Note: the PDK is modified. The flow below ran on ASAP7 with modified .lib files, in which the cells' delays, pin capacitances and power were randomly rescaled. The results are therefore not those of the original ASAP7. The other PDK files (.lef, .gds, wire RC) are unchanged.

$ cat config.mk
export PLATFORM = asap7
export DESIGN_NAME = r2r_dac_sequencer
export DESIGN_NICKNAME = d
export VERILOG_FILES = /design/src/rtl/r2r_dac_sequencer.sv
export SDC_FILE = /design/constraint.sdc
export NUM_CORES = 1
export LEC_CHECK = 0
export ABC_AREA = 1
export BUFFER_PORTS_ARGS = -buffer_cell BUFx2_ASAP7_75t_R
export CELL_PAD_IN_SITES_DETAIL_PLACEMENT = 0
export CELL_PAD_IN_SITES_GLOBAL_PLACEMENT = 1
export CORE_UTILIZATION = 24
export CORNER = TC
export CTS_CLUSTER_SIZE = 25
export DETAILED_ROUTE_END_ITERATION = 16
export GPL_TIMING_DRIVEN = 1
export PLACE_DENSITY_LB_ADDON = 0.3
export SLEW_MARGIN = 20
export SYNTH_ARGS = -nofsm -noshare
export SYNTH_HDL_FRONTEND = slang
export SYNTH_SLANG_ARGS = --single-unit
export TC_NLDM_LIB_FILES = /design/modified/asap7sc7p5t_AO_RVT_TT_nldm_211120.lib /design/modified/asap7sc7p5t_INVBUF_RVT_TT_nldm_220122.lib /design/modified/asap7sc7p5t_OA_RVT_TT_nldm_211120.lib /design/modified/asap7sc7p5t_SIMPLE_RVT_TT_nldm_211120.lib /design/modified/asap7sc7p5t_SEQ_RVT_TT_nldm_220123.lib
$ cat constraint.sdc
# times in ps, capacitances in fF
create_clock -name clk -period 900 [get_ports clk]
set_input_delay 270 -clock clk [delete_from_list [all_inputs] [get_ports clk]]
set_output_delay 270 -clock clk [all_outputs]
set_load 0.5 [all_outputs]
$ cat src/rtl/r2r_dac_sequencer.sv
`default_nettype none
// ============================================================================
// Module   : r2r_dac_sequencer
// Purpose  : Sample scheduler for an 8-bit R2R DAC. A programmable divider
//            produces a sample-rate tick. On each tick the DAC code comes from
//            one of three sources: a small streaming FIFO filled by a
//            valid/ready producer, an internal sawtooth generator, or an
//            internal triangle generator. It can also simply hold.
// Ports    : clk         - system clock
//            rst         - synchronous reset, active-high
//            cfg_load    - one-cycle pulse that loads the divider from cfg_data
//            cfg_data    - divider value (tick period = cfg_data + 1 cycles)
//            mode        - 00 hold, 01 stream, 10 sawtooth, 11 triangle
//            s_valid     - producer sample valid
//            s_data      - producer sample
//            s_ready     - FIFO can accept a sample
//            dac_out     - registered code to the R2R ladder bits b0..b7
//            sample_tick - registered, high when dac_out takes a new sample slot
//            underflow   - sticky, set by a stream tick with an empty FIFO
//            uf_count    - saturating underflow event counter
//                          (present only when R2R_DAC_UFCNT_EN is defined)
// Options  : `define R2R_DAC_UFCNT_EN adds the uf_count output and its counter.
// Revision : 1.0 - initial release
// ============================================================================
module r2r_dac_sequencer #(
   parameter int           FIFO_DEPTH = 4,
   parameter int           STEP       = 1,
   parameter logic [7:0]   RESET_CODE = 8'h00
) (
   input  logic            clk,
   input  logic            rst,
   input  logic            cfg_load,
   input  logic [7:0]      cfg_data,
   input  logic [1:0]      mode,
   input  logic            s_valid,
   input  logic [7:0]      s_data,
   output logic            s_ready,
   output logic [7:0]      dac_out,
   output logic            sample_tick,
   output logic            underflow
`ifdef R2R_DAC_UFCNT_EN
   ,
   output logic [7:0]      uf_count
`endif
);

   localparam int          c_AW      = $clog2(FIFO_DEPTH);
   localparam logic [7:0]  c_STEP8   = 8'(STEP);
   localparam logic [8:0]  c_STEP9   = 9'(STEP);

   localparam logic [1:0]  c_MODE_HOLD   = 2'b00;
   localparam logic [1:0]  c_MODE_STREAM = 2'b01;
   localparam logic [1:0]  c_MODE_SAW    = 2'b10;
   localparam logic [1:0]  c_MODE_TRI    = 2'b11;

   typedef enum logic {
      DIR_UP   = 1'b0,
      DIR_DOWN = 1'b1
   } dir_t;

   // ------------------------------------------------------------------------
   // State
   // ------------------------------------------------------------------------
   logic [7:0]       r_div;
   logic [7:0]       r_cnt;
   logic [1:0]       r_mode_q;
   logic [7:0]       r_phase;
   dir_t             r_dir;
   logic [7:0]       r_dac;
   logic             r_tick;
   logic             r_underflow;
   logic [c_AW:0]    r_wptr;
   logic [c_AW:0]    r_rptr;
   logic [7:0]       r_mem [FIFO_DEPTH];
`ifdef R2R_DAC_UFCNT_EN
   logic [7:0]       r_uf_count;
`endif

   // ------------------------------------------------------------------------
   // Combinational control
   // ------------------------------------------------------------------------
   logic             w_mode_chg;
   logic             w_tick;
   logic             w_empty;
   logic             w_full;
   logic             w_push;
   logic             w_pop;
   logic             w_uf_event;
   logic [8:0]       w_sum;
   logic [7:0]       w_phase_nxt;
   dir_t             w_dir_nxt;

   // r_mode_q follows mode even through reset, so leaving reset with a
   // steady mode is not mistaken for a mode change.
   assign w_mode_chg = (mode != r_mode_q);

   // The tick is suppressed in a load cycle and in a mode-change cycle.
   assign w_tick     = (r_cnt == r_div) && !cfg_load && !w_mode_chg;

   // Pointers carry one extra wrap bit to tell full from empty.
   assign w_empty    = (r_wptr == r_rptr);
   assign w_full     = (r_wptr[c_AW] != r_rptr[c_AW]) &&
                       (r_wptr[c_AW-1:0] == r_rptr[c_AW-1:0]);

   // Readiness depends only on occupancy, never on a same-cycle pop.
   assign s_ready    = !rst && !w_full;
   assign w_push     = s_valid && s_ready;

   // Emptiness is judged on the current state, so a push in a tick cycle is
   // never bypassed to the output.
   assign w_pop      = w_tick && (mode == c_MODE_STREAM) && !w_empty;
   assign w_uf_event = w_tick && (mode == c_MODE_STREAM) && w_empty;

   assign w_sum      = {1'b0, r_phase} + c_STEP9;

   always_comb begin
      w_phase_nxt = r_phase;
      w_dir_nxt   = r_dir;
      if (mode == c_MODE_SAW) begin
         w_phase_nxt = w_sum[7:0];
      end else if (mode == c_MODE_TRI) begin
         if (r_dir == DIR_UP) begin
            if (w_sum >= 9'd255) begin
               w_phase_nxt = 8'd255;
               w_dir_nxt   = DIR_DOWN;
            end else begin
               w_phase_nxt = w_sum[7:0];
            end
         end else begin
            if (r_phase <= c_STEP8) begin
               w_phase_nxt = 8'd0;
               w_dir_nxt   = DIR_UP;
            end else begin
               w_phase_nxt = r_phase - c_STEP8;
            end
         end
      end
   end

   // ------------------------------------------------------------------------
   // FIFO storage (no reset needed; validity is tracked by the pointers)
   // ------------------------------------------------------------------------
   always_ff @(posedge clk) begin
      if (w_push) begin
         r_mem[r_wptr[c_AW-1:0]] <= s_data;
      end
   end

   // ------------------------------------------------------------------------
   // Divider, generators, FIFO pointers and output registers
   // ------------------------------------------------------------------------
   always_ff @(posedge clk) begin
      r_mode_q <= mode;
      if (rst) begin
         r_div       <= 8'd0;
         r_cnt       <= 8'd0;
         r_phase     <= 8'd0;
         r_dir       <= DIR_UP;
         r_dac       <= RESET_CODE;
         r_tick      <= 1'b0;
         r_underflow <= 1'b0;
         r_wptr      <= '0;
         r_rptr      <= '0;
`ifdef R2R_DAC_UFCNT_EN
         r_uf_count  <= 8'd0;
`endif
      end else begin
         r_tick <= w_tick;

         // Divider counter
         if (cfg_load) begin
            r_div <= cfg_data;
            r_cnt <= 8'd0;
         end else if (w_mode_chg || w_tick) begin
            r_cnt <= 8'd0;
         end else begin
            r_cnt <= r_cnt + 8'd1;
         end

         // Generator phase restarts on every mode change
         if (w_mode_chg) begin
            r_phase <= 8'd0;
            r_dir   <= DIR_UP;
         end else if (w_tick) begin
            r_phase <= w_phase_nxt;
            r_dir   <= w_dir_nxt;
         end

         // Output code selection
         if (w_tick) begin
            case (mode)
               c_MODE_HOLD   : r_dac <= r_dac;
               c_MODE_STREAM : if (!w_empty) r_dac <= r_mem[r_rptr[c_AW-1:0]];
               default       : r_dac <= w_phase_nxt;
            endcase
         end

         // Underflow flag and counter; a load cannot coincide with an
         // underflow event because the load suppresses the tick.
         if (cfg_load) begin
            r_underflow <= 1'b0;
         end else if (w_uf_event) begin
            r_underflow <= 1'b1;
         end
`ifdef R2R_DAC_UFCNT_EN
         if (cfg_load) begin
            r_uf_count <= 8'd0;
         end else if (w_uf_event && (r_uf_count != 8'hFF)) begin
            r_uf_count <= r_uf_count + 8'd1;
         end
`endif

         // FIFO pointers
         if (w_push) begin
            r_wptr <= r_wptr + 1'b1;
         end
         if (w_pop) begin
            r_rptr <= r_rptr + 1'b1;
         end
      end
   end

   assign dac_out     = r_dac;
   assign sample_tick = r_tick;
   assign underflow   = r_underflow;
`ifdef R2R_DAC_UFCNT_EN
   assign uf_count    = r_uf_count;
`endif

endmodule
`default_nettype wire

$ cat asap7_excerpts/config.mk
# From asap7/config.mk (excerpt)
# A value set with ?= is a default, which the design's own settings replace.
export DONT_USE_CELLS          = *x1p*_ASAP7* *xp*_ASAP7*
export DONT_USE_CELLS          += SDF* ICG*
export MIN_ROUTING_LAYER       ?= M2
export MIN_CLK_ROUTING_LAYER   ?= M4
export MAX_ROUTING_LAYER       ?= M7
$ cat asap7_excerpts/tech.lef
# From asap7/lef/asap7_tech_1x_201209.lef (excerpt)
LAYER M2
  TYPE ROUTING ;
  DIRECTION HORIZONTAL ;
  WIDTH 0.018 ;
  PITCH 0.045 0.036 ;
END M2
LAYER M3
  TYPE ROUTING ;
  DIRECTION VERTICAL ;
  PITCH 0.036 ;
  WIDTH 0.018 ;
END M3
LAYER M4
  TYPE ROUTING ;
  DIRECTION HORIZONTAL ;
  PITCH 0.048 ;
  WIDTH 0.024 ;
END M4
LAYER M5
  TYPE ROUTING ;
  DIRECTION VERTICAL ;
  PITCH 0.048 ;
  WIDTH 0.024 ;
END M5
LAYER M6
  TYPE ROUTING ;
  DIRECTION HORIZONTAL ;
  PITCH 0.064 ;
  WIDTH 0.032 ;
END M6
LAYER M7
  TYPE ROUTING ;
  DIRECTION VERTICAL ;
  PITCH 0.064 ;
  WIDTH 0.032 ;
  TYPE ROUTING ;
  DIRECTION VERTICAL ;
END M7
# From asap7/lef/asap7sc7p5t_28_R_1x_220121a.lef (excerpt)
SITE asap7sc7p5t
  CLASS CORE ;
  SIZE 0.054 BY 0.270 ;
END asap7sc7p5t
$ cat asap7_excerpts/setRC.tcl
# From asap7/setRC.tcl (excerpt)
# kohm/um and fF/um, for estimates until the routed wires are extracted.
set_layer_rc -layer M2 -resistance 4.62311E-02 -capacitance 1.84542E-01
set_layer_rc -layer M3 -resistance 3.63251E-02 -capacitance 1.53955E-01
set_layer_rc -layer M4 -resistance 2.03083E-02 -capacitance 1.89434E-01
set_layer_rc -layer M5 -resistance 1.93005E-02 -capacitance 1.71593E-01
set_layer_rc -layer M6 -resistance 1.18619E-02 -capacitance 1.76146E-01
set_layer_rc -layer M7 -resistance 1.25311E-02 -capacitance 1.47030E-01
set_wire_rc -signal -resistance 3.23151E-02 -capacitance 1.73323E-01
set_wire_rc -clock -resistance 5.13971E-02 -capacitance 1.44549E-01
$ cat asap7_excerpts/modified/cells.lib
/* modified .lib (not the original values) */
/* Excerpt of the modified library that the flow read. Cells: for some kinds of gate, the type with
   the most instances after synthesis of run 1. Some cells of the worst setup path after layout of
   run 1 are included. Delay tables are given for some arcs of that path, cut to the rows and
   columns near its slews and loads. Where several tables fit an arc's edges, the slowest sets its
   delay; tables that set no delay on this path are left out. The other tables are samples, cut to
   their first index points. All files have the units and conditions of the first. Other cells,
   attributes and tables are omitted. */
/* /design/modified/asap7sc7p5t_AO_RVT_TT_nldm_211120.lib (modified) */
library (asap7sc7p5t_AO_RVT_TT_nldm_211120) {
  delay_model : table_lookup;
  capacitive_load_unit (1,ff);
  leakage_power_unit : "1pW";
  time_unit : "1ps";
  voltage_unit : "1V";
  nom_voltage : 0.7;
  lu_table_template (delay_template_7x7_x1) {
    variable_1 : input_net_transition;
    variable_2 : total_output_net_capacitance;
  }
  cell (AO21x1_ASAP7_75t_R) {
    area : 0.08748;
    leakage_power () {
      value : 92.2131;
    }
    pin (Y) {
      direction : output;
      function : "(A1 * A2) + (B)";
      timing () {
        related_pin : "A1";
        timing_sense : positive_unate;
        timing_type : combinational;
        cell_rise (delay_template_7x7_x1) {
          index_1 ("5, 10");
          index_2 ("0.72, 1.44");
          values ( \
            "21.877, 26.171", \
            "23.3307, 27.6225" \
          );
        }
      }
    }
    pin (A1) {
      direction : input;
      capacitance : 0.617188;
      rise_capacitance : 0.617188;
      fall_capacitance : 0.607702;
    }
    pin (A2) {
      direction : input;
      capacitance : 0.632722;
      rise_capacitance : 0.632722;
      fall_capacitance : 0.632267;
    }
    pin (B) {
      direction : input;
      capacitance : 0.633518;
      rise_capacitance : 0.626606;
      fall_capacitance : 0.633518;
    }
  }
}
/* /design/modified/asap7sc7p5t_INVBUF_RVT_TT_nldm_220122.lib (modified) */
library (asap7sc7p5t_INVBUF_RVT_TT_nldm_211120) {
  lu_table_template (delay_template_7x7_x1) {
    variable_1 : input_net_transition;
    variable_2 : total_output_net_capacitance;
  }
  cell (BUFx2_ASAP7_75t_R) {
    area : 0.0729;
    pin (Y) {
      direction : output;
      function : "A";
      timing () {
        related_pin : "A";
        timing_sense : positive_unate;
        timing_type : combinational;
        cell_rise (delay_template_7x7_x1) {
          index_1 ("20, 40, 80");
          index_2 ("1.44, 2.88");
          values ( \
            "23.3181, 26.7908", \
            "29.0106, 32.592", \
            "36.7243, 40.4124" \
          );
        }
      }
    }
    pin (A) {
      direction : input;
      capacitance : 0.683877;
      rise_capacitance : 0.683877;
      fall_capacitance : 0.683814;
    }
  }
  cell (BUFx6f_ASAP7_75t_R) {
    area : 0.1458;
    leakage_power () {
      value : 536.146;
    }
    pin (Y) {
      direction : output;
      function : "A";
    }
    pin (A) {
      direction : input;
      capacitance : 1.53967;
      rise_capacitance : 1.53816;
      fall_capacitance : 1.53967;
    }
  }
  cell (INVx1_ASAP7_75t_R) {
    area : 0.04374;
    leakage_power () {
      value : 57.2979;
    }
    pin (Y) {
      direction : output;
      function : "!A";
    }
    pin (A) {
      direction : input;
      capacitance : 0.812106;
      rise_capacitance : 0.812106;
      fall_capacitance : 0.811738;
    }
  }
  cell (INVx3_ASAP7_75t_R) {
    area : 0.0729;
    pin (Y) {
      direction : output;
      function : "!A";
      timing () {
        related_pin : "A";
        timing_sense : negative_unate;
        timing_type : combinational;
        cell_rise (delay_template_7x7_x1) {
          index_1 ("20, 40");
          index_2 ("5.76, 11.52, 23.04, 46.08");
          values ( \
            "28.5418, 41.2243, 66.6903, 117.517", \
            "38.7513, 53.943, 79.5443, 129.915" \
          );
        }
      }
    }
    pin (A) {
      direction : input;
      capacitance : 2.31459;
      rise_capacitance : 2.31312;
      fall_capacitance : 2.31459;
    }
  }
  cell (INVx4_ASAP7_75t_R) {
    area : 0.08748;
    pin (Y) {
      direction : output;
      function : "!A";
      timing () {
        related_pin : "A";
        timing_sense : negative_unate;
        timing_type : combinational;
        cell_rise (delay_template_7x7_x1) {
          index_1 ("40, 80");
          index_2 ("2.88, 5.76");
          values ( \
            "24.99, 33.7449", \
            "33.6219, 45.6207" \
          );
        }
      }
    }
    pin (A) {
      direction : input;
      capacitance : 3.06075;
      rise_capacitance : 3.06029;
      fall_capacitance : 3.06075;
    }
  }
}
/* /design/modified/asap7sc7p5t_OA_RVT_TT_nldm_211120.lib (modified) */
library (asap7sc7p5t_OA_RVT_TT_nldm_211120) {
  lu_table_template (delay_template_7x7_x1) {
    variable_1 : input_net_transition;
    variable_2 : total_output_net_capacitance;
  }
  power_lut_template (power_template_7x7_x1) {
    variable_1 : input_transition_time;
    variable_2 : total_output_net_capacitance;
  }
  cell (OA21x2_ASAP7_75t_R) {
    area : 0.10206;
    leakage_power () {
      value : 227.612;
    }
    pin (Y) {
      direction : output;
      function : "(A1 * B) + (A2 * B)";
      internal_power () {
        related_pin : "B";
        when : "(!A1 * A2)";
        rise_power (power_template_7x7_x1) {
          index_1 ("5, 10");
          index_2 ("1.44, 2.88");
          values ( \
            "0.104696, 0.109755", \
            "0.102464, 0.10737" \
          );
        }
      }
    }
    pin (A1) {
      direction : input;
      capacitance : 0.549137;
      rise_capacitance : 0.541674;
      fall_capacitance : 0.549137;
    }
    pin (A2) {
      direction : input;
      capacitance : 0.579042;
      rise_capacitance : 0.578085;
      fall_capacitance : 0.579042;
    }
    pin (B) {
      direction : input;
      capacitance : 0.566927;
      rise_capacitance : 0.566927;
      fall_capacitance : 0.55946;
    }
  }
  cell (OAI21x1_ASAP7_75t_R) {
    area : 0.11664;
    pin (Y) {
      direction : output;
      function : "(!A1 * !A2) + (!B)";
      timing () {
        related_pin : "B";
        timing_sense : negative_unate;
        timing_type : combinational;
        when : "(!A1 * A2)";
        cell_fall (delay_template_7x7_x1) {
          index_1 ("80, 160");
          index_2 ("1.44, 2.88, 5.76, 11.52");
          values ( \
            "25.847, 33.642, 46.0878, 65.3902", \
            "33.6338, 43.9739, 60.7704, 86.9077" \
          );
        }
      }
    }
    pin (A1) {
      direction : input;
      capacitance : 1.10128;
      rise_capacitance : 1.10128;
      fall_capacitance : 1.08608;
    }
    pin (A2) {
      direction : input;
      capacitance : 0.942972;
      rise_capacitance : 0.942972;
      fall_capacitance : 0.942898;
    }
    pin (B) {
      direction : input;
      capacitance : 1.23818;
      rise_capacitance : 1.23606;
      fall_capacitance : 1.23818;
    }
  }
}
/* /design/modified/asap7sc7p5t_SIMPLE_RVT_TT_nldm_211120.lib (modified) */
library (asap7sc7p5t_SIMPLE_RVT_TT_nldm_211120) {
  lu_table_template (delay_template_7x7_x1) {
    variable_1 : input_net_transition;
    variable_2 : total_output_net_capacitance;
  }
  power_lut_template (power_template_7x7_x1) {
    variable_1 : input_transition_time;
    variable_2 : total_output_net_capacitance;
  }
  cell (AND2x2_ASAP7_75t_R) {
    area : 0.08748;
    leakage_power () {
      value : 139.301;
    }
    pin (Y) {
      direction : output;
      function : "(A * B)";
      timing () {
        related_pin : "A";
        timing_sense : positive_unate;
        timing_type : combinational;
        cell_rise (delay_template_7x7_x1) {
          index_1 ("5, 10");
          index_2 ("1.44, 2.88, 5.76");
          values ( \
            "28.6475, 33.9301, 43.1081", \
            "30.4333, 35.6999, 44.9132" \
          );
        }
      }
    }
    pin (A) {
      direction : input;
      capacitance : 0.550992;
      rise_capacitance : 0.550992;
      fall_capacitance : 0.535917;
    }
    pin (B) {
      direction : input;
      capacitance : 0.600007;
      rise_capacitance : 0.599668;
      fall_capacitance : 0.600007;
    }
  }
  cell (NAND2x1_ASAP7_75t_R) {
    area : 0.08748;
    leakage_power () {
      value : 111.307;
    }
    pin (Y) {
      direction : output;
      function : "(!A) + (!B)";
      timing () {
        related_pin : "A";
        timing_sense : negative_unate;
        timing_type : combinational;
        cell_rise (delay_template_7x7_x1) {
          index_1 ("5, 10, 20");
          index_2 ("0.72, 1.44");
          values ( \
            "10.896, 14.0084", \
            "12.6971, 15.9117", \
            "16.5382, 19.6922" \
          );
        }
      }
      internal_power () {
        related_pin : "B";
        rise_power (power_template_7x7_x1) {
          index_1 ("5, 10, 20");
          index_2 ("0.72, 1.44");
          values ( \
            "0.168689, 0.175399", \
            "0.162052, 0.16731", \
            "0.155487, 0.159488" \
          );
        }
      }
    }
    pin (A) {
      direction : input;
      capacitance : 0.940674;
      rise_capacitance : 0.940674;
      fall_capacitance : 0.906272;
    }
    pin (B) {
      direction : input;
      capacitance : 0.940814;
      rise_capacitance : 0.939401;
      fall_capacitance : 0.940814;
    }
  }
  cell (NOR2x1_ASAP7_75t_R) {
    area : 0.08748;
    leakage_power () {
      value : 105.861;
    }
    pin (Y) {
      direction : output;
      function : "(!A * !B)";
      timing () {
        related_pin : "A";
        timing_sense : negative_unate;
        timing_type : combinational;
        cell_rise (delay_template_7x7_x1) {
          index_1 ("5, 10, 20");
          index_2 ("0.72, 1.44, 2.88");
          values ( \
            "11.2054, 14.5927, 21.2658", \
            "13.0207, 16.4348, 23.1426", \
            "15.903, 19.702, 26.4458" \
          );
        }
      }
    }
    pin (A) {
      direction : input;
      capacitance : 1.1816;
      rise_capacitance : 1.13722;
      fall_capacitance : 1.1816;
    }
    pin (B) {
      direction : input;
      capacitance : 1.20027;
      rise_capacitance : 1.20027;
      fall_capacitance : 1.19736;
    }
  }
  cell (OR3x1_ASAP7_75t_R) {
    area : 0.08748;
    leakage_power () {
      value : 139.289;
    }
    pin (Y) {
      direction : output;
      function : "(A) + (B) + (C)";
      timing () {
        related_pin : "A";
        timing_sense : positive_unate;
        timing_type : combinational;
        cell_rise (delay_template_7x7_x1) {
          index_1 ("5, 10, 20");
          index_2 ("0.72, 1.44");
          values ( \
            "14.236, 17.5105", \
            "16.029, 19.2973", \
            "19.1053, 22.3815" \
          );
        }
      }
    }
    pin (A) {
      direction : input;
      capacitance : 0.567849;
      rise_capacitance : 0.567849;
      fall_capacitance : 0.565836;
    }
    pin (B) {
      direction : input;
      capacitance : 0.53094;
      rise_capacitance : 0.520073;
      fall_capacitance : 0.53094;
    }
    pin (C) {
      direction : input;
      capacitance : 0.531214;
      rise_capacitance : 0.519334;
      fall_capacitance : 0.531214;
    }
  }
  cell (XNOR2x2_ASAP7_75t_R) {
    area : 0.16038;
    leakage_power () {
      value : 264.921;
    }
    pin (Y) {
      direction : output;
      function : "(A * B) + (!A * !B)";
      timing () {
        related_pin : "A";
        timing_sense : positive_unate;
        timing_type : combinational;
        when : "B";
        cell_rise (delay_template_7x7_x1) {
          index_1 ("5, 10");
          index_2 ("1.44, 2.88");
          values ( \
            "27.0364, 31.5991", \
            "28.4619, 33.024" \
          );
        }
      }
    }
    pin (A) {
      direction : input;
      capacitance : 0.972655;
      rise_capacitance : 0.968393;
      fall_capacitance : 0.972655;
    }
    pin (B) {
      direction : input;
      capacitance : 0.940348;
      rise_capacitance : 0.940348;
      fall_capacitance : 0.83577;
    }
  }
}
/* /design/modified/asap7sc7p5t_SEQ_RVT_TT_nldm_220123.lib (modified) */
library (asap7sc7p5t_SEQ_RVT_TT_nldm_220123) {
  lu_table_template (delay_template_7x7) {
    variable_1 : input_net_transition;
    variable_2 : total_output_net_capacitance;
  }
  power_lut_template (passive_power_template_7x1) {
    variable_1 : input_transition_time;
  }
  cell (DFFHQNx1_ASAP7_75t_R) {
    area : 0.2916;
    leakage_power () {
      value : 167.708;
    }
    pin (QN) {
      direction : output;
      function : "IQN";
      timing () {
        related_pin : "CLK";
        timing_sense : non_unate;
        timing_type : rising_edge;
        cell_rise (delay_template_7x7) {
          index_1 ("5, 10");
          index_2 ("0.72, 1.44");
          values ( \
            "63.2956, 69.874", \
            "65.6253, 72.2111" \
          );
        }
      }
    }
    pin (CLK) {
      direction : input;
      capacitance : 0.531704;
      rise_capacitance : 0.531403;
      fall_capacitance : 0.531704;
      internal_power () {
        when : "(!D * !QN)";
        fall_power (passive_power_template_7x1) {
          index_1 ("5, 10, 20");
          values ( \
            "0.4935, 0.490548, 0.485475" \
          );
        }
      }
    }
    pin (D) {
      direction : input;
      capacitance : 0.625881;
      rise_capacitance : 0.625881;
      fall_capacitance : 0.622391;
    }
    ff (IQN,IQNN) {
      clocked_on : "CLK";
      next_state : "!D";
    }
  }
}
(results with the modified .lib)
Word-level counts from Yosys, hierarchy flattened
Memories as Yosys holds them, arrays and structs flattened. A register that Yosys moved wholly into a read port is not among the register bits.
Index checks and enable logic that the tools add are counted.
{ "op_classes": {"n_addsub": 5, "order_cmp": 2, "eq_ne": 9, "n_mux": 14, "bitwise_logic": 2, "reduce_logical": 20} }
{ "ops": {"columns": ["op", "count"], "rows": [
  ["$mux W8", 6],
  ["$pmux W8 S2", 1],
  ["$add A8 B1 Y9 const B", 1],
  ["$ge A9 B8 Y1 const B", 1],
  ["$add A8 B1 Y8 const B", 1],
  ["$eq A8 B8 Y1", 1],
  ["$le A8 B1 Y1 const B", 1],
  ["$logic_and A1 B1 Y1", 8],
  ["$sub A8 B1 Y8 const B", 1],
  ["$add A3 B1 Y3 const B", 2],
  ["$reduce_and A3 Y1", 2],
  ["$logic_not A1 Y1", 5],
  ["$mux W1", 5],
  ["$eq A2 B2 Y1 const B", 2],
  ["$mux W2", 2],
  ["$reduce_or A2 Y1", 2],
  ["$eq A3 B3 Y1", 1],
  ["$reduce_or A3 Y1", 1],
  ["$eq A2 B1 Y1 const B", 1],
  ["$eq A2 B2 Y1", 1],
  ["$logic_not A2 Y1", 1],
  ["$ne A2 B2 Y1", 1],
  ["$ne A2 B2 Y1 const B", 1],
  ["$not A1 Y1", 2],
  ["other kinds (2)", 2]
]} }
{ "word_totals": {"ff_bits": 43, "ram_bits": 32, "word_cells": 63, "memories": 1} }
{ "memory_table": {"columns": ["memory", "depth", "word_bits", "rd", "rd_ports_with_merged_regs", "write_ports", "line_no", "source"], "rows": [
  ["r_mem", 4, 8, 1, 1, 1, "74", "logic [7:0] r_mem [FIFO_DEPTH];"]
]} }

Depth between registers and ports, before layout
Gate-level depths: netlist of run 1.
{ "depth": {"ltp_word": 7, "ltp_mapped": 10} }

Least setup slack after synthesis of run 1
Ideal clock, no wire load.
{ "synth_timing": {"kind": "input to output", "from": "input rst", "to": "output s_ready", "arrival_ps": 322.4, "path_slack_ps": 307.6, "path_stages": 3, "path_cell_list": "INVx3 > OAI21x1 > INVx4"} }
{ "synth_via": {"elab_chain_cells": 2} }
{ "synth_rtl": {"columns": ["element", "line_no", "source"], "rows": [
  ["start: declaration", "31", "input logic rst,"],
  ["$logic_not A1 Y1", "106", "assign s_ready = !rst && !w_full;"],
  ["$logic_and A1 B1 Y1", "106", null],
  ["end: declaration", "37", "output logic s_ready,"]
]} }
No other way between the ends.

Worst setup path in the final report of run 1
Ends and elaborated chain as after synthesis.

Use of the excerpt's cells after synthesis of run 1
{ "synth_cell_usage": {"columns": ["cell", "count", "total_area_um2"], "rows": [
  ["DFFHQNx1", 77, 22.453],
  ["NAND2x1", 73, 6.386],
  ["OA21x2", 49, 5.001],
  ["INVx1", 39, 1.706],
  ["OAI21x1", 34, 3.966],
  ["NOR2x1", 31, 2.712],
  ["AO21x1", 29, 2.537],
  ["OR3x1", 15, 1.312],
  ["XNOR2x2", 13, 2.085],
  ["BUFx6f", 9, 1.312],
  ["BUFx2", 9, 0.656],
  ["AND2x2", 7, 0.612],
  ["INVx4", 2, 0.175],
  ["INVx3", 2, 0.146],
  ["types not in the excerpt (18)", 93, 12.262],
  ["total", 482, 63.321]
]} }

Cell delays on the worst setup path of the routed design of run 1
Extracted parasitics: loads include the wires, and delays are computed at the effective capacitance, not at the whole load.
{ "layout_path_start": {"kind": "input to output", "input_arrival_ps": 270.0} }
{ "layout_arcs": {"columns": ["cell", "pins", "edge_in_out", "input_wire_delay_ps", "input_slew_ps", "fanout", "load_fF", "cell_delay_ps"], "rows": [
  ["BUFx2", "A -> Y", "fall -> fall", 0.0, 0.1, 4, 6.91, 27.8],
  ["INVx3", "A -> Y", "fall -> rise", 0.6, 30.8, 22, 22.27, 68.7],
  ["OAI21x1", "B -> Y", "rise -> fall", 2.1, 124.1, 1, 3.09, 40.4],
  ["INVx4", "A -> Y", "fall -> rise", 0.1, 47.5, 2, 2.71, 26.0],
  ["BUFx2", "A -> Y", "rise -> rise", 0.2, 29.1, 1, 0.67, 24.0]
]} }
{ "layout_capture": {"arrival_ps": 460.0, "required_time_ps": 630.0, "path_slack_ps": 170.0} }

(results with the modified .lib)
==> run_results.csv, run 1 <==
group,metric,value,unit
drt,ant_nets,0,
drt,wire_per_inst,1.86,um
critical_path,crit_type,"input pin to primary output",
power_and_ir_drop,power.density,3020,nW/um2
timing,period_share,0.811,
hold_path,holdCritPathClass,"flop to flop",
global_routing,grt_overflow,0,
synth,synth_compound_area_frac,0.251,
outcome,status,"complete, no violations",
drt,vias,3869,
drt,drt_iter0_drc,57,
timing,finalHoldWorstSlack,77.4,ps
job,cap_violations,0,
drt,viasPerCell,6.17,
floorplan,dieArea,333,um2
cells_and_area,final_nets,526,
timing,final_max_slew_viol_count,0,
clock_network,cts_buffers,9,
synth,synth_top_area_frac,0.355,
drt,first_pass_iters,2,
synth,avgSynthCellArea,0.131,um2
power_and_ir_drop,totalPowerFinal,0.208,mW
floorplan,rows,59,
timing,worst-slew-pin-transition,204,ps
clock_network,cts_tree,"built",
critical_path,crit_chain,"BUFx2 > INVx3 > OAI21x1 > INVx4 > BUFx2",
critical_path,cpMostUsedCell,"BUFx2",
clock_network,post-cts-setup-buffers,0,
clock_network,clkSinkCount,77,
synth,syn_nets,504,
timing,finalHoldViolations,0,
floorplan,initial_core_util,0.245,
timing,slew-limit-headroom,0.364,
critical_path,end_kind,"primary output",
synth,yosys-top-cells-count,"DFFHQNx1 (77), NAND2x1 (73), OA21x2 (49)",
clock_network,clk_pin_slew,28,ps
floorplan,die_height,18.2,um
synth,synth-simple-area-share,0.246,
critical_path,cp-start-kind,"input pin",
synth,yosysSeqAreaShare,0.355,
critical_path,slowest_delay,69,ps
floorplan,fp.dieW,18.2,um
critical_path,worstPathRequired,630,ps
critical_path,crit_slowest_cell,"INVx3",
clock_network,cts_resized,0,
timing,rsz0062_at_grt,"false",
clock_network,cts_max_level,3,
power_and_ir_drop,p_int,0.139,mW
global_routing,grt_max_degree,23,
synth,ys_warn_count,1,
timing,setup_viol,0,
drt,wirelength,1.17,mm
synth,synthArstFlopShare,0,
clock_network,cts_buffer_depth,2,
global_routing,grt_pass1_vias,3722,
place,hpwl,877,um
synth,synth_comb_area_leader,"compound AO/OA/AOI/OAI gates",
clock_network,clk_latency,72,ps
synth,synth_fa_ha_area_frac,0,
timing,finalCriticalPeriod,730,ps
critical_path,critPathMaxFanout,22,
cells_and_area,layout-drive-gt1-share,0.322,
drt,drc,0,
cells_and_area,area_growth_syn_to_layout,8.93,%
power_and_ir_drop,switching_share,0.332,
power_and_ir_drop,p_leak,63.6,nW
place,portBuffers,32,
critical_path,worstPathArrival,460,ps
synth,synth_xor_area_frac,0.0716,
timing,max_freq,1370,MHz
synth,yosysTopAreaCell,"DFFHQNx1",
global_routing,grt_pass1_wl,1.88,mm
global_routing,track_usage,0.0435,
critical_path,crit_buf_inv,4,
timing,skew,5.09,ps
power_and_ir_drop,power_frac_comb,0.158,
critical_path,cp_top_family,"buffers and inverters",
clock_network,hold_buffers,0,
synth,synth_seq_cells,77,
synth,synthesis.area,63.3,um2
synth,synth.area.top_cells,"DFFHQNx1 (35%), NAND2x1 (10%), OA21x2 (7.9%), OAI21x1 (6.3%), AOI21x1 (4.6%)",
synth,ys_types,32,
floorplan,io_pins,33,
place,gp_congestion,0.555,
power_and_ir_drop,max-vdd-ir-drop,0.736,mV
cells_and_area,fin_util,0.267,
power_and_ir_drop,pwr-share-seq,0.513,
power_and_ir_drop,power.switching,0.0691,mW
clock_network,root_buffer,"BUFx4",
synth,syn_inst,482,
timing,setup_tns,0,ps
cells_and_area,insertedDiodeCount,0,
power_and_ir_drop,clkPwrFrac,0.329,
synth,yosysMostFrequentCell,"DFFHQNx1",
synth,ys.flop_type,"DFFHQNx1",
floorplan,core_region_area,258,um2
## state kept, by name, indices dropped and copies added, names as in the netlist, named ones only
name,flops
r_cnt,8
r_mem,32
r_mode_q,2
underflow,1
r_dir,1
dac_out,8
r_phase,8
sample_tick,1
r_wptr,3
r_div,8
r_rptr,3
## cell type report
class	count	area (um2)
inverters	49	2.38
multi-input cells	334	36.0
well taps	118	3.44
flip-flops and latches	77	22.5
clock buffers	12	1.74
repair buffers	33	2.42
fillers	1163	189
clock inverters	4	0.554
## stage by stage
step           cell area [um2]  instances  setup slack, ps
2_1_floorplan             63.3        482              308
3_3_place_gp              66.7        611              169
3_5_place_dp              66.7        611              167
4_1_cts                   69.0        627              167
5_1_grt                   69.0        627              159
6_report                  69.0        627              170
## routing by layer
layer  track usage  vias to the layer above  share of wire  wire (um)
M3          0.0848                      103           0.48        566
M7               0                        -              0          0
M5          0.0123                        0          0.027         31
M4          0.0144                       32          0.039         46
M1               -                     1614              -          -
M2           0.101                     2120           0.45        525
M6               0                        0              0          0
## power groups by stage
stage	combinational, mW	clock [mW]	sequential, mW
2_1_floorplan	0.0292	0	0.110
3_3_place_gp	0.0327	0	0.111
3_5_place_dp	0.0331	0	0.111
4_1_cts	0.0332	0.0697	0.107
5_1_grt	0.0349	0.0731	0.107
6_report	0.0329	0.0684	0.107
## cell families after synthesis
group	count (synthesis)
AOI/OAI and AO/OA	149
xor gates and xnor gates	28
buffers and inverters	71
DFF	77
and+or+nand+nor	157
## layout by cell type (no fill, tap or decap), drive strengths merged, types with 8 or more instances in the layout
cell    instances
DFFHQN         77
NAND2          76
INV            52
OA21           49
BUF            45
NOR2           35
OAI21          34
AO21           29
AOI21          25
XNOR2          16
OR3            15
XOR2           12
NAND3          11
OA211          10
AND2            8
## final timing paths
| path | startpoint | endpoint | slack (ps) | cells past startpoint |
|---|---|---|---|---|
| max | rst | s_ready | 170 | 5 |
| min | underflow | underflow | 77 | 1 |
| max reg2reg | r_rptr[0] | r_wptr[2] | 462 | 8 |
| min reg2reg | underflow | underflow | 77 | 1 |
Note: power is estimated with default switching activity, not from simulation.
==> run 2, diff against run 1 <==
==> constraint.sdc (replaced) <==
# times in ps, capacitances in fF
create_clock -name clk -period 590 [get_ports clk]
set_input_delay 177 -clock clk [delete_from_list [all_inputs] [get_ports clk]]
set_output_delay 177 -clock clk [all_outputs]
set_load 0.5 [all_outputs]
(results with the modified .lib)
==> run_results.csv, run 2 (synthesized netlist as in run 1, its figures left out) <==
group,metric,value,unit
global_routing,grt_max_degree,22,
critical_path,ff2ff_path_depth,7,
hold_path,min_delay_worst_endpoint,"underflow",
place,gp_congestion,0.543,
floorplan,dieArea,333,um2
critical_path,slowest_delay,114,ps
job,cap_violations,0,
hold_path,hold_start,"underflow",
cells_and_area,seq_area,22.5,um2
global_routing,grtUsagem3,0.0862,
critical_path,reg2reg_slack,158,ps
critical_path,cp.depth,5,
clock_network,post-cts-setup-buffers,0,
critical_path,r2r-end,"dac_out[0]",
clock_network,clk_pin_slew,28,ps
timing,skew,5.64,ps
cells_and_area,area_growth_syn_to_layout,9.03,%
global_routing,use_m4,0.0137,
critical_path,crit_chain,"XNOR2x1 > NAND2x1 > OAI21x1 > INVx4 > BUFx2",
global_routing,grt_pass1_wl,1.94,mm
clock_network,root_buffer,"BUFx4",
floorplan,die_height,18.2,um
hold_path,holdCritPathClass,"flop to flop",
clock_network,clk_latency,73,ps
critical_path,worstPathArrival,325,ps
place,portBuffers,32,
power_and_ir_drop,p_leak,64.1,nW
floorplan,core_region_area,258,um2
timing,finalHoldWorstSlack,76.4,ps
drt,wire_per_inst,1.89,um
power_and_ir_drop,p_int,0.212,mW
timing,finalHoldViolations,0,
clock_network,cts_tree,"built",
floorplan,io_pins,33,
cells_and_area,final_nets,529,
clock_network,clkSinkCount,77,
critical_path,end_kind,"primary output",
global_routing,grt_pass1_vias,3843,
power_and_ir_drop,power_frac_comb,0.159,
cells_and_area,largest_reg_flops,32,
timing,max_freq,1990,MHz
critical_path,crit_type,"flop to primary output",
timing,worst-slew-pin-transition,203,ps
timing,slew-limit-headroom,0.365,
cells_and_area,final_cell_mix,"DFFHQNx1 (77), NAND2x1 (73), OA21x2 (49)",
power_and_ir_drop,switching_share,0.332,
cells_and_area,mostFrequentLayoutCell,"DFFHQNx1",
critical_path,worstPathRequired,413,ps
drt,first_pass_iters,4,
place,place_ws,83.0,ps
hold_path,hold_depth,1,
power_and_ir_drop,totalPowerFinal,0.318,mW
floorplan,fp.dieW,18.2,um
cells_and_area,multi_input_area,36.0,um2
power_and_ir_drop,power.density,4600,nW/um2
clock_network,hold_buffers,0,
timing,fin_ws,88.3,ps
global_routing,track_usage,0.0450,
drt,vias,3958,
clock_network,cts_resized,0,
power_and_ir_drop,clkPwrFrac,0.329,
critical_path,crit_buf_inv,2,
global_routing,globalRoutem2Util,0.108,
timing,period_share,0.850,
critical_path,cp_top_family,"flip-flops",
power_and_ir_drop,max-vdd-ir-drop,1.33,mV
cells_and_area,fillers,1170,
clock_network,cts_max_level,3,
outcome,status,"complete, no violations",
floorplan,rows,59,
timing,rsz0062_at_grt,"false",
critical_path,crit_slowest_cell,"DFFHQNx1",
clock_network,cts_buffer_depth,2,
clock_network,cts_buffers,9,
critical_path,critPathMaxFanout,5,
drt,drt_iter0_drc,61,
power_and_ir_drop,power.switching,0.106,mW
floorplan,initial_core_util,0.245,
global_routing,grt-busiest-layer,"M2",
drt,ant_nets,0,
critical_path,cp-start-kind,"flop",
power_and_ir_drop,pwr-share-seq,0.513,
place,hpwl,900,um
drt,wirelength,1.19,mm
cells_and_area,layout-drive-gt1-share,0.326,
timing,setup_viol,0,
drt,viasPerCell,6.28,
timing,setup_tns,0,ps
cells_and_area,insertedDiodeCount,0,
global_routing,grt_overflow,0,
timing,finalCriticalPeriod,502,ps
drt,drc,0,
timing,final_max_slew_viol_count,0,
[run 2: through the flow]
step | cells | utilization | cell area (um2)
after floorplan | 482 | - | 63.3
after global placement | 614 | 0.259 | 67.0
after detailed placement | 614 | 0.259 | 67.0
after CTS | 630 | 0.268 | 69.0
after global routing | 630 | 0.268 | 69.0
final | 630 | 0.268 | 69.0
[run 2: worst max-delay path by stage]
stage / startpoint / endpoint
floorplan: mode[1] / r_phase[6]
detailed placement: mode[0] / dac_out[0]
CTS: r_rptr[0] / s_ready
global placement: mode[0] / dac_out[0]
finish: r_rptr[0] / s_ready
global route: r_rptr[0] / s_ready
[run 2: routing by layer]
layer / wire length (um) / vias to the layer above / part of all wire
M7: 0 / - / 0
M4: 66 / 30 / 0.055
M2: 528 / 2159 / 0.44
M3: 569 / 148 / 0.48
M5: 26 / 0 / 0.022
M6: 0 / 0 / 0
M1: - / 1621 / -
[run 2: power by group through the flow]
stage                     clock, mW  sequential (mW)  combinational [mW]
after floorplan                   0            0.168              0.0445
after global placement            0            0.169              0.0501
after detailed placement          0            0.169              0.0505
after CTS                     0.107            0.163              0.0508
after global routing          0.111            0.164              0.0537
final                         0.104            0.163              0.0504
[run 2: final cells by class]
cell class | count | share of cell area
multi-input cells | 334 | 0.521
flip-flops and latches | 77 | 0.325
well taps | 118 | 0.0498
repair buffers | 36 | 0.0389
inverters | 49 | 0.0344
clock buffers | 12 | 0.0251
clock inverters | 4 | 0.00507
[run 2: worst reg2reg max path, stage by stage, from the launching register on]
cell	delay (ps)
DFFHQNx1	161
INVx1	84
BUFx3	56
OA21x2	34
OR3x1	35
OAI21x1	11
NAND2x1	15
AOI21x1	19
